### src/rtl/cdb_arbiter_pkg.sv
// Shared widths and CDB packet types for the completion-data-bus arbiter.
// Other blocks import this package to see one CDB slot as a single struct.
package cdb_arbiter_pkg;

  localparam int ROB_IDX_LEN       = 5;
  localparam int XLEN              = 32;
  localparam int NUM_FU_DEFAULT    = 4;
  localparam int CDB_WIDTH_DEFAULT = 2;

  typedef struct packed {
    logic                   valid;
    logic [ROB_IDX_LEN-1:0] rob_idx;
    logic [XLEN-1:0]        value;
    logic                   mis_pred;
  } cdb_entry_t;

  typedef cdb_entry_t [CDB_WIDTH_DEFAULT-1:0] cdb_packet_t;

endpackage

### src/rtl/cdb_arbiter_rr_priority_sel.sv
// One-hot first-set picker: scans req circularly starting at base and
// returns the first requester found (grant, its index, and a found flag).
module rr_priority_sel #(
  parameter int N     = 4,
  parameter int PTR_W = 2
) (
  input  logic [N-1:0]     req,
  input  logic [PTR_W-1:0] base,
  output logic [N-1:0]     grant,
  output logic             found,
  output logic [PTR_W-1:0] idx
);

  int               pos_int;
  logic [PTR_W-1:0] pos;

  always_comb begin
    grant   = '0;
    found   = 1'b0;
    idx     = '0;
    pos_int = 0;
    pos     = '0;
    for (int off = 0; off < N; off++) begin
      pos_int = (int'(base) + off) % N;
      pos     = PTR_W'(pos_int);
      if (!found && req[pos]) begin
        grant[pos] = 1'b1;
        found      = 1'b1;
        idx        = pos;
      end
    end
  end

endmodule

### src/rtl/cdb_arbiter.sv
// Round-robin arbiter placing up to CDB_WIDTH completing FUs per cycle onto a
// registered CDB; losers are held off through fu_ready.
module cdb_arbiter
  import cdb_arbiter_pkg::*;
#(
  parameter int NUM_FU    = NUM_FU_DEFAULT,
  parameter int CDB_WIDTH = CDB_WIDTH_DEFAULT
) (
  input  logic                             clock,
  input  logic                             reset,
  input  logic                             squash,
  input  logic [NUM_FU-1:0]                fu_valid,
  input  logic [NUM_FU*ROB_IDX_LEN-1:0]    fu_rob_idx,
  input  logic [NUM_FU*XLEN-1:0]           fu_value,
  input  logic [NUM_FU-1:0]                fu_mis_pred,
  output logic [NUM_FU-1:0]                fu_ready,
  output logic [CDB_WIDTH-1:0]             cdb_valid,
  output logic [CDB_WIDTH*ROB_IDX_LEN-1:0] cdb_rob_idx,
  output logic [CDB_WIDTH*XLEN-1:0]        cdb_value,
  output logic [CDB_WIDTH-1:0]             cdb_mis_pred,
  output logic [$clog2(NUM_FU)-1:0]        rr_ptr
);

  localparam int PTR_W = $clog2(NUM_FU);

  logic [NUM_FU-1:0] req_mask [CDB_WIDTH+1];
  logic [NUM_FU-1:0] grant    [CDB_WIDTH];
  logic [PTR_W-1:0]  sel_idx  [CDB_WIDTH];
  logic [CDB_WIDTH-1:0] found;
  logic [NUM_FU-1:0] grant_any;
  logic [PTR_W-1:0]  rr_next;
  cdb_entry_t        slot_d [CDB_WIDTH];
  cdb_entry_t        slot_q [CDB_WIDTH];

  // Squash blanks every request, so nothing is granted and rr_ptr holds.
  assign req_mask[0] = squash ? '0 : fu_valid;

  // Each slot's picker sees the requests left over after earlier slots took theirs.
  for (genvar k = 0; k < CDB_WIDTH; k++) begin : g_slot
    rr_priority_sel #(
      .N     (NUM_FU),
      .PTR_W (PTR_W)
    ) u_sel (
      .req   (req_mask[k]),
      .base  (rr_ptr),
      .grant (grant[k]),
      .found (found[k]),
      .idx   (sel_idx[k])
    );
    assign req_mask[k+1] = req_mask[k] & ~grant[k];
  end

  always_comb begin
    grant_any = '0;
    for (int k = 0; k < CDB_WIDTH; k++) begin
      grant_any = grant_any | grant[k];
    end
  end

  assign fu_ready = reset ? grant_any : '0;

  always_comb begin
    rr_next = rr_ptr;
    for (int k = 0; k < CDB_WIDTH; k++) begin
      slot_d[k] = '0;
      if (found[k]) begin
        slot_d[k].valid    = 1'b1;
        slot_d[k].rob_idx  = fu_rob_idx[int'(sel_idx[k])*ROB_IDX_LEN +: ROB_IDX_LEN];
        slot_d[k].value    = fu_value[int'(sel_idx[k])*XLEN +: XLEN];
        slot_d[k].mis_pred = fu_mis_pred[sel_idx[k]];
        // Slots fill in rr order, so the last found slot holds the last grant.
        rr_next = (sel_idx[k] == PTR_W'(NUM_FU-1)) ? '0 : sel_idx[k] + 1'b1;
      end
    end
  end

  always_ff @(posedge clock or negedge reset) begin
    if (!reset) begin
      rr_ptr <= '0;
      for (int k = 0; k < CDB_WIDTH; k++) begin
        slot_q[k] <= '0;
      end
    end else begin
      rr_ptr <= rr_next;
      for (int k = 0; k < CDB_WIDTH; k++) begin
        slot_q[k] <= slot_d[k];
      end
    end
  end

  always_comb begin
    cdb_valid    = '0;
    cdb_rob_idx  = '0;
    cdb_value    = '0;
    cdb_mis_pred = '0;
    for (int k = 0; k < CDB_WIDTH; k++) begin
      cdb_valid[k]                              = slot_q[k].valid;
      cdb_rob_idx[k*ROB_IDX_LEN +: ROB_IDX_LEN] = slot_q[k].rob_idx;
      cdb_value[k*XLEN +: XLEN]                 = slot_q[k].value;
      cdb_mis_pred[k]                           = slot_q[k].mis_pred;
    end
  end

`ifndef SYNTHESIS
  logic dup_idx;

  always_comb begin
    dup_idx = 1'b0;
    for (int i = 0; i < NUM_FU; i++) begin
      for (int j = i + 1; j < NUM_FU; j++) begin
        if (fu_valid[i] && fu_valid[j] &&
            fu_rob_idx[i*ROB_IDX_LEN +: ROB_IDX_LEN] == fu_rob_idx[j*ROB_IDX_LEN +: ROB_IDX_LEN]) begin
          dup_idx = 1'b1;
        end
      end
    end
  end

  always @(posedge clock) begin
    if (reset) begin
      assert (!dup_idx) else $error("two valid FUs share one rob_idx");
    end
  end
`endif

endmodule
### config.mk
export PLATFORM = asap7
export DESIGN_NAME = cdb_arbiter
export DESIGN_NICKNAME = d
export VERILOG_FILES = /design/src/rtl/cdb_arbiter_pkg.sv /design/src/rtl/cdb_arbiter_rr_priority_sel.sv /design/src/rtl/cdb_arbiter.sv
export SDC_FILE = /design/constraint.sdc
export NUM_CORES = 1
export LEC_CHECK = 0
export BUFFER_PORTS_ARGS = -buffer_cell BUFx2_ASAP7_75t_R
export CORE_UTILIZATION = 40
export CORNER = WC
export DETAILED_ROUTE_END_ITERATION = 6
export GPL_TIMING_DRIVEN = 0
export PLACE_DENSITY = 0.76
export SETUP_SLACK_MARGIN = 20.0
export SLEW_MARGIN = 20
export SYNTH_ARGS = -nofsm -noshare
export SYNTH_HDL_FRONTEND = slang
export SYNTH_HIERARCHICAL = 1
export SYNTH_MINIMUM_KEEP_SIZE = 0
export SYNTH_SLANG_ARGS = --single-unit
### constraint.sdc
# times in ps, capacitances in fF
create_clock -name clock -period 950 [get_ports clock]
set_input_delay 190 -clock clock [delete_from_list [all_inputs] [get_ports clock]]
set_output_delay 190 -clock clock [all_outputs]
set_load 2 [all_outputs]
==> flow_summary.json, run 1 <==
{
  "path_delay_family": "compound AO/OA/AOI/OAI gates",
  "synthTopCellsByArea": "DFFASRHQNx1, NAND2x1, AOI211x1, OA211x2, INVx1",
  "worst_setup_path_start_kind": "input port",
  "core_area_um2": 241,
  "cts_buffer_depth": 2,
  "synthSimpleGateAreaFrac": 0.152,
  "ant_nets": 0,
  "async_flop_share": 1.00,
  "cp.arrival_ps": 728,
  "grt_pass1_wl_um": 4260,
  "finalCritPeriodShare": 0.967,
  "power_density_nw_per_um2": 2800,
  "synth_top_cell_by_area": "DFFASRHQNx1",
  "synth-main-ff-cell": "DFFASRHQNx1",
  "drc": 0,
  "grt_pass1_vias": 7966,
  "path_buf_inv": 8,
  "final-hold-violation-count": 0,
  "skew_ps": 6.63,
  "clk_latency_ps": 97,
  "num_rows": 57,
  "crit_chain": "BUFx2 > INVx2 > AND2x2 > INVx1 > AO22x2 > OA211x2 > BUFx6f > INVx1 > AND3x1 > BUFx12f > NAND2x2 > AO21x1 > OA211x2 > BUFx6f > OA21x2 > BUFx2",
  "clkSinkCount": 80,
  "irDropWorstVdd_mv": 0.976,
  "die_w_um": 17.7,
  "setup_ws_ps": 31.8,
  "yosys.area_share.adder": 0,
  "synth_comb_area_leader": "compound AO/OA/AOI/OAI gates",
  "fmax_mhz": 1090,
  "htree_num_levels": 3,
  "yosysMostFrequentCell": "INVx1",
  "cp_slowest_cell": "OA211x2",
  "synth.top_cell.area_share": 0.308,
  "gp_congestion": 0.566,
  "syn-cell-area_um2": 98.6,
  "pre_cts_ws_ps": -8.19,
  "clk_root_buffer_cell": "BUFx4",
  "grt_use_total": 0.109,
  "n_fill_cell": 1335,
  "grt_max_degree": 38,
  "fp.dieArea_um2": 313,
  "placed_area_um2": 124,
  "die_h_um": 17.7,
  "start_util": 0.409,
  "setup_viol": 0,
  "ctsHoldBuffers": 0,
  "wirelength_um": 2890,
  "crit_type": "in2out",
  "syn_inst": 811,
  "path_clk_slew_ps": 45,
  "drtIter0Drc": 188,
  "antenna_cells": 0,
  "io_pins": 243,
  "p_leak_nw": 1240,
  "synth_commonest_cells": "INVx1, NAND2x1, OA211x2, OA21x2, DFFASRHQNx1",
  "crit_required_ps": 760,
  "rsz0062_at_grt": "true",
  "final_nets": 1304,
  "routed_via_density": 6.66,
  "portBuffers": 242,
  "ys_ff_latch": 80,
  "utilization": 0.521,
  "synthXorXnorAreaFrac": 0.00325,
  "wire_per_inst_um": 2.28,
  "outcome": "finished, final reports clean",
  "drive_gt1_frac": 0.451,
  "seq_area_um2": 30.3,
  "ys_seq_area_frac": 0.308,
  "cp_max_fo": 10,
  "tightest_slew_ps": 105,
  "dr_total_vias": 8414,
  "dp_hpwl_um": 2220,
  "endpoint_kind": "output port",
  "avgSynthCellArea_um2": 0.122,
  "multi_input_area_um2": 50.5,
  "period_needed_ps": 918,
  "drt-pass1-iter-count": 4,
  "cts_buffers": 9,
  "cts_setup_buffers": 0,
  "slowest_delay_ps": 55,
  "area_growth_pct": 27.3,
  "synth-compound-area-share": 0.357,
  "hold_class": "in2async",
  "ys_types": 33,
  "maxCapViolations": 0,
  "cts_tree": "done",
  "drv_slew": 0,
  "yosysWarnings": 34,
  "finalInstanceArea_um2": 126,
  "slew_headroom": 0.670,
  "grt_overflow_total": 0
}
-- logic make-up (layout without fill, tap and decap cells) --
family                 after synthesis  after routing
AO/OA/AOI/OAI                      275            275
XOR/XNOR                             2              2
buffers and inverters              283            543
flip-flops                          80             80
other                                1             80
AND/OR/NAND/NOR                    170            170
-- sequential cells by signal, summed over array words and instances (netlist names) --
register	flops
cdb_value	64
cdb_mis_pred	2
rr_ptr	2
cdb_valid	2
cdb_rob_idx	10
-- worst register-to-register path: stages, from the launching register on --
cell and delay [ps]:
DFFASRHQNx1 92, INVx1 58, BUFx12f 52, INVx8 14, AO22x2 39, OA211x2 50
BUFx6f 28, INVx1 11, AND3x1 46, BUFx12f 35, INVx1 13, OR3x1 42
OA211x2 56, BUFx6f 30, BUFx3 39, BUFx2 53, OA211x2 68, AOI211x1 27
-- cell usage in the layout (no fill, tap or decap), drive strengths merged --
master     count
DFFASRHQN     80
NAND2        156
AO21          14
BUF          325
XOR2           1
TIEHI         80
OA21          84
XNOR2          1
OR4            2
OA211         84
OAI22          2
AND2           6
OA22           1
AO22           3
NOR2           1
OAI21          2
AO221          2
OR3            1
INV          218
AOI21          4
AND3           4
AOI211        76
AOI22          3
-- routing by layer --
layer / wire (um) / GRT usage
M3: 1330 / 0.209
M6: 0 / 0
M2: 1030 / 0.240
M4: 335 / 0.0351
M7: 5 / 0.00178
M5: 177 / 0.0484
-- final timing paths --
| check | endpoint | startpoint | cells past startpoint | slack, ps |
|---|---|---|---|---|
| worst max-delay path | fu_ready[3] | squash | 16 | 32 |
| worst min-delay path | cdb_value[43]$_DFF_PN0_ | reset | 1 | 84 |
| worst max register to register | cdb_value[63]$_DFF_PN0_ | rr_ptr[1]$_DFFE_PN0P_ | 17 | 162 |
| worst min register to register | rr_ptr[1]$_DFFE_PN0P_ | rr_ptr[1]$_DFFE_PN0P_ | 3 | 169 |
| max in group asynchronous | rr_ptr[0]$_DFFE_PN0P_ | reset | 2 | 769 |
| min in group clock | cdb_value[15]$_DFF_PN0_ | fu_value[79] | 4 | 147 |
-- cell type report --
class | instances | share of cell area
timing repair buffer | 244 | 0.146
tie | 80 | 0.0279
clock buffer | 11 | 0.0103
inverter | 213 | 0.0768
tap | 114 | 0.0265
multi-input combinational | 447 | 0.402
sequential | 80 | 0.242
buffer | 70 | 0.0653
clock inverter | 5 | 0.00372
-- metrics by stage --
step                TNS [ps]  hold slack (ps)  power, W  std cells
finish                     0             84.5  0.000352       1264
global placement       -10.2              168  0.000299       1246
global route               0             78.1  0.000366       1264
detailed placement     -8.19              171  0.000301       1248
CTS                        0             83.1  0.000353       1264
floorplan                  0              162  0.000245        890
-- power by group --
group	switching, W	internal (W)	total, W	leakage, nW
Combinational	0.000108	0.0000939	0.000203	1030
Clock	0.0000310	0.0000220	0.0000530	30.2
Sequential	0.00000557	0.0000908	0.0000965	183
Total	0.000144	0.000207	0.000352	1240
-- what timing repair did --
| action | in CTS | in global routing |
|---|---|---|
| endpoints found under the setup margin | 2 | 2 |
| gates cloned | 0 | 0 |
| pin swaps | 0 | 0 |
| gates resized for setup | 3 | 2 |
Power figures use the tool's default switching activity.
==> inputs of run 2 (changes only) <==
Settings changed: CAP_MARGIN from default to 20, PLACE_DENSITY 0.76 to 0.65, SLEW_MARGIN 20 to default.
==> run 2 against run 1 <==
Critical path depth did not move; first-iteration DRC count fell by 26%; clock power fell by 9.8%; sequential power barely moved; count of clock-buffer cells in the layout fell by 1; die area did not move; flip-flop and latch count did not move; final cell count did not move.
==> flow_summary.json, run 2 (synthesis gave the netlist of run 1 again) <==
{
  "gp_congestion": 0.545,
  "cp_max_fo": 10,
  "largest_reg_flops": 64,
  "setup_viol": 0,
  "n_fill_cell": 1460,
  "io_pins": 243,
  "grt_pass1_wl_um": 4350,
  "start_util": 0.409,
  "die_h_um": 17.7,
  "routed_via_density": 6.63,
  "dp_hpwl_um": 2240,
  "tightest_slew_ps": 114,
  "multi_input_area_um2": 50.5,
  "cts_buffer_depth": 2,
  "grt_pass1_vias": 7808,
  "ctsHoldBuffers": 0,
  "grt.busiest_layer": "M2",
  "num_rows": 57,
  "seq_area_um2": 30.3,
  "cts_tree": "done",
  "die_w_um": 17.7,
  "fmax_mhz": 1090,
  "clk_root_buffer_cell": "BUFx4",
  "cts_buffers": 9,
  "cts_setup_buffers": 0,
  "wl_m2_um": 1090,
  "finalCritPeriodShare": 0.966,
  "drt-pass1-iter-count": 4,
  "final_nets": 1304,
  "final_cell_mix": "BUFx2, INVx1, NAND2x1",
  "drc": 0,
  "area_growth_pct": 27.1,
  "p_leak_nw": 1230,
  "grt_overflow_total": 0,
  "fp.dieArea_um2": 313,
  "routed-wl-m3_um": 1340,
  "drive_gt1_frac": 0.451,
  "clk_latency_ps": 95,
  "layout_commonest_cell": "BUFx2",
  "worst_setup_path_start_kind": "input port",
  "cp.arrival_ps": 728,
  "slew_headroom": 0.645,
  "wire_per_inst_um": 2.30,
  "rsz0062_at_grt": "true",
  "use_m2": 0.247,
  "pre_cts_ws_ps": -13.5,
  "endpoint_kind": "output port",
  "crit_required_ps": 760,
  "final-hold-violation-count": 0,
  "drtIter0Drc": 140,
  "htree_num_levels": 3,
  "clkSinkCount": 80,
  "wl_m4_um": 301,
  "place_inst": 1248,
  "antenna_cells": 0,
  "drv_slew": 0,
  "power_density_nw_per_um2": 2770,
  "wirelength_um": 2910,
  "final_cells": 1264,
  "grt_use_total": 0.110,
  "portBuffers": 242,
  "path_clk_slew_ps": 43,
  "core_area_um2": 241,
  "ant_nets": 0,
  "m4_usage": 0.0365,
  "maxCapViolations": 0,
  "period_needed_ps": 918,
  "outcome": "finished, final reports clean",
  "skew_ps": 5.87,
  "grt_max_degree": 32,
  "crit_type": "in2out",
  "dr_total_vias": 8380,
  "setup_ws_ps": 31.9,
  "hold_class": "in2async",
  "grt_util_m3": 0.214,
  "irDropWorstVdd_mv": 0.887
}
[run 2: final timing paths]
check	startpoint	end	slack, ps	depth (start not counted)
min in group clock	fu_value[34]	cdb_value[34]$_DFF_PN0_	149	4
hold reg to reg	rr_ptr[1]$_DFFE_PN0P_	rr_ptr[1]$_DFFE_PN0P_	169	3
setup reg to reg	rr_ptr[1]$_DFFE_PN0P_	cdb_value[61]$_DFF_PN0_	164	17
setup / recovery	squash	fu_ready[3]	32	16
max in group asynchronous	reset	cdb_value[5]$_DFF_PN0_	737	2
hold / removal	reset	cdb_value[26]$_DFF_PN0_	103	1
[run 2: area by class of cell]
type | instances | area share
Buffer | 70 | 0.0654
Clock inverter | 6 | 0.00430
Multi-Input combinational cell | 447 | 0.403
Tap cell | 114 | 0.0265
Clock buffer | 10 | 0.00791
Tie cell | 80 | 0.0279
Timing Repair Buffer | 244 | 0.146
Sequential cell | 80 | 0.242
Inverter | 213 | 0.0769
[run 2: layer usage]
layer,share of wire,vias up
M1,-,3197
M6,0,4
M3,0.46,609
M4,0.10,146
M7,0,-
M2,0.38,4420
M5,0.059,4
[run 2: what timing repair did]
action | CTS | global route
endpoints found under the setup margin | 2 | 2
resized for setup | 3 | 2
gates cloned | 0 | 0
[run 2: critical path, cell delays in order]
cell and delay [ps]:
BUFx2 25, INVx2 22, AND2x2 42, INVx1 34, AO22x2 47, OA211x2 50, BUFx6f 28, INVx1 11
AND3x1 46, BUFx12f 35, NAND2x2 13, AO21x1 30, OA211x2 55, BUFx6f 27, OA21x2 36, BUFx2 34
[run 2: metrics by stage]
step	setup TNS (ps)	hold WS (ps)	cell area, um2	power (W)	utilization
finish	0	103	125	0.000347	0.520
global route	0	99.0	125	0.000361	0.520
CTS	0	103	125	0.000349	0.520
detailed placement	-13.5	166	124	0.000301	0.513
global placement	-16.1	166	123	0.000300	0.511
floorplan	0	162	102	0.000245	-
[run 2: report_power, final]
part | switching [W] | leakage [nW] | internal (W) | total (W)
sequential | 0.00000544 | 183 | 0.0000907 | 0.0000964
combinational | 0.000108 | 1020 | 0.0000939 | 0.000203
clock | 0.0000308 | 24.6 | 0.0000170 | 0.0000478
total | 0.000144 | 1230 | 0.000202 | 0.000347
==> inputs of run 3 (changes only) <==
Settings changed: ABC_AREA from default to 1, PLACE_DENSITY 0.65 to 0.63.
==> run 3 against run 2 <==
Worst hold slack lost 6.6 ps; the flow now finishes with violations (negative setup slack); routed wire length grew 15%; flip-flop and latch count is the same; die area grew 18%; critical endpoint is now fu_ready[1]; critical path type is now reg2out; final cell count grew 24%; maximum frequency shrank 8.4%; largest cell class unchanged.
==> flow_summary.json, run 3 <==
{
  "fmax_mhz": 997,
  "die_w_um": 19.3,
  "outcome": "finished, violations left",
  "drc": 0,
  "m4_usage": 0.0242,
  "grt_max_degree": 36,
  "use_m2": 0.247,
  "num_rows": 63,
  "ys_types": 31,
  "seq_area_um2": 30.3,
  "synthTopCellsByArea": "DFFASRHQNx1, AOI21x1, NAND2x1, OAI21x1, INVx1",
  "synth_top_cell_by_area": "DFFASRHQNx1",
  "yosysWarnings": 34,
  "dp_hpwl_um": 2550,
  "final_cell_mix": "BUFx2, INVx1, NAND2x1",
  "htree_num_levels": 3,
  "tightest_slew_ps": 129,
  "ys_ff_latch": 80,
  "synth.top_cell.area_share": 0.254,
  "worst_setup_path_start_kind": "flip-flop",
  "yosysMostFrequentCell": "INVx1",
  "cts_buffer_depth": 2,
  "avgSynthCellArea_um2": 0.113,
  "grt.busiest_layer": "M2",
  "gp_congestion": 0.545,
  "synth-main-ff-cell": "DFFASRHQNx1",
  "syn_inst": 1056,
  "final-hold-violation-count": 0,
  "synth_commonest_cells": "INVx1, NAND2x1, AOI21x1",
  "fp.dieArea_um2": 371,
  "cp.arrival_ps": 813,
  "skew_ps": 6.83,
  "area_growth_pct": 29.1,
  "finalCritPeriodShare": 1.06,
  "crit_required_ps": 760,
  "hold_class": "in2async",
  "layout_commonest_cell": "BUFx2",
  "cts_tree": "done",
  "routed_via_density": 6.28,
  "r2r_slack_ps": 39,
  "antenna_cells": 0,
  "n_fill_cell": 1767,
  "utilization": 0.525,
  "endpoint_kind": "output port",
  "core_area_um2": 293,
  "drive_gt1_frac": 0.351,
  "async_flop_share": 1.00,
  "wirelength_um": 3330,
  "clk_root_buffer_cell": "BUFx4",
  "drv_slew": 0,
  "start_util": 0.407,
  "ant_nets": 0,
  "setup_ws_ps": -52.7,
  "rsz0062_at_grt": "true",
  "path_clk_slew_ps": 41,
  "multi_input_area_um2": 71.9,
  "wire_per_inst_um": 2.13,
  "clk_latency_ps": 96,
  "die_h_um": 19.3,
  "grt_util_m3": 0.215,
  "largest_reg_flops": 64,
  "syn-cell-area_um2": 119,
  "cp_max_fo": 7,
  "drtIter0Drc": 82,
  "io_pins": 243,
  "drt-pass1-iter-count": 4,
  "ys_seq_area_frac": 0.254,
  "cts_buffers": 9,
  "setup_viol": 4,
  "slew_headroom": 0.598,
  "final_nets": 1591,
  "dr_total_vias": 9808,
  "crit_type": "reg2out",
  "maxCapViolations": 0,
  "clkSinkCount": 80,
  "portBuffers": 242,
  "grt_overflow_total": 0,
  "violations": "negative setup slack",
  "grt_use_total": 0.107,
  "grt_pass1_vias": 9180,
  "period_needed_ps": 1003,
  "setup_tns_ps": -200,
  "grt_pass1_wl_um": 4850
}
run 3: changes by cell type after synthesis, sizes merged, moves of 7 or more:
cell,change
AOI21,+160
AO21,-12
NAND3,+30
AOI211,-76
INV,+7
OA21,-78
NAND2,+29
OA211,-84
NOR2,+102
OAI21,+88
AND2,+84
run 3: worst paths after layout:
kind / from / to / cells after the start
worst max-delay path: rr_ptr[0]$_DFFE_PN0P_ / fu_ready[1] / 19
worst min-delay path: reset / cdb_value[35]$_DFF_PN0_ / 1
worst max register to register: rr_ptr[0]$_DFFE_PN0P_ / cdb_rob_idx[6]$_DFF_PN0_ / 26
worst min register to register: rr_ptr[0]$_DFFE_PN0P_ / rr_ptr[0]$_DFFE_PN0P_ / 2
max in group asynchronous: reset / cdb_valid[0]$_DFF_PN0_ / 2
min in group clock: rr_ptr[0]$_DFFE_PN0P_ / rr_ptr[0]$_DFFE_PN0P_ / 2
run 3: area by class of cell:
| cell class | count | share of cell area |
|---|---|---|
| plain buffers | 67 | 0.0637 |
| clock buffers | 12 | 0.00909 |
| well taps | 126 | 0.0239 |
| clock inverters | 3 | 0.00189 |
| multi-input cells | 688 | 0.467 |
| inverters | 220 | 0.0657 |
| repair buffers | 286 | 0.149 |
| flip-flops and latches | 80 | 0.197 |
| tie cells | 80 | 0.0227 |
run 3: per-layer routing:
metal	wire [um]	up-vias
M5	156	0
M1	-	3857
M2	1290	5242
M7	0	-
M4	292	143
M3	1590	566
M6	0	0
run 3: critical path, cell delays in order (launching register included):
cell	delay, ps
DFFASRHQNx1	106
INVx2	27
BUFx6f	38
BUFx3	32
NAND2x2	19
NAND2x1	25
NAND2x1	19
AOI21x1	56
NAND3x1	30
NAND3x1	33
INVx1	21
AND3x4	43
NOR2x1	28
NOR2x1	29
NAND2x1	32
OAI21x1	48
NAND3x1	37
NAND3x1	20
OA21x2	42
BUFx6f	28
run 3: cells by family (layout without fill, tap and decap cells):
logic type | after synthesis | in the layout | synth area share
compound gates | 263 | 263 | 0.257
flops | 80 | 80 | 0.254
simple gates | 420 | 420 | 0.330
xor+xnor | 5 | 5 | 0.00673
buf+inv | 287 | 588 | 0.152
other cells | 1 | 80 | 0.000367
run 3: metrics by stage:
step	setup slack (ps)	hold slack [ps]	instance area [um2]	std cells
after floorplan	22.3	98.4	123	1135
after global placement	-95.5	102	145	1503
after detailed placement	-94.3	102	145	1505
after CTS	-61.2	92.4	150	1544
after global routing	-81.3	89.3	154	1562
final	-52.7	96.0	154	1562
run 3: what timing repair did:
item                       in CTS  in global routing
hold buffers                    0                  0
setup buffers                  24                 12
pin swaps                      29                 36
setup endpoints to repair      43                 43
gates resized for setup        28                 45
gates cloned                    1                  6
Power of run 3 is not shown: default switching activity piles up to over one toggle a cycle in this logic, so the estimate is an artifact.
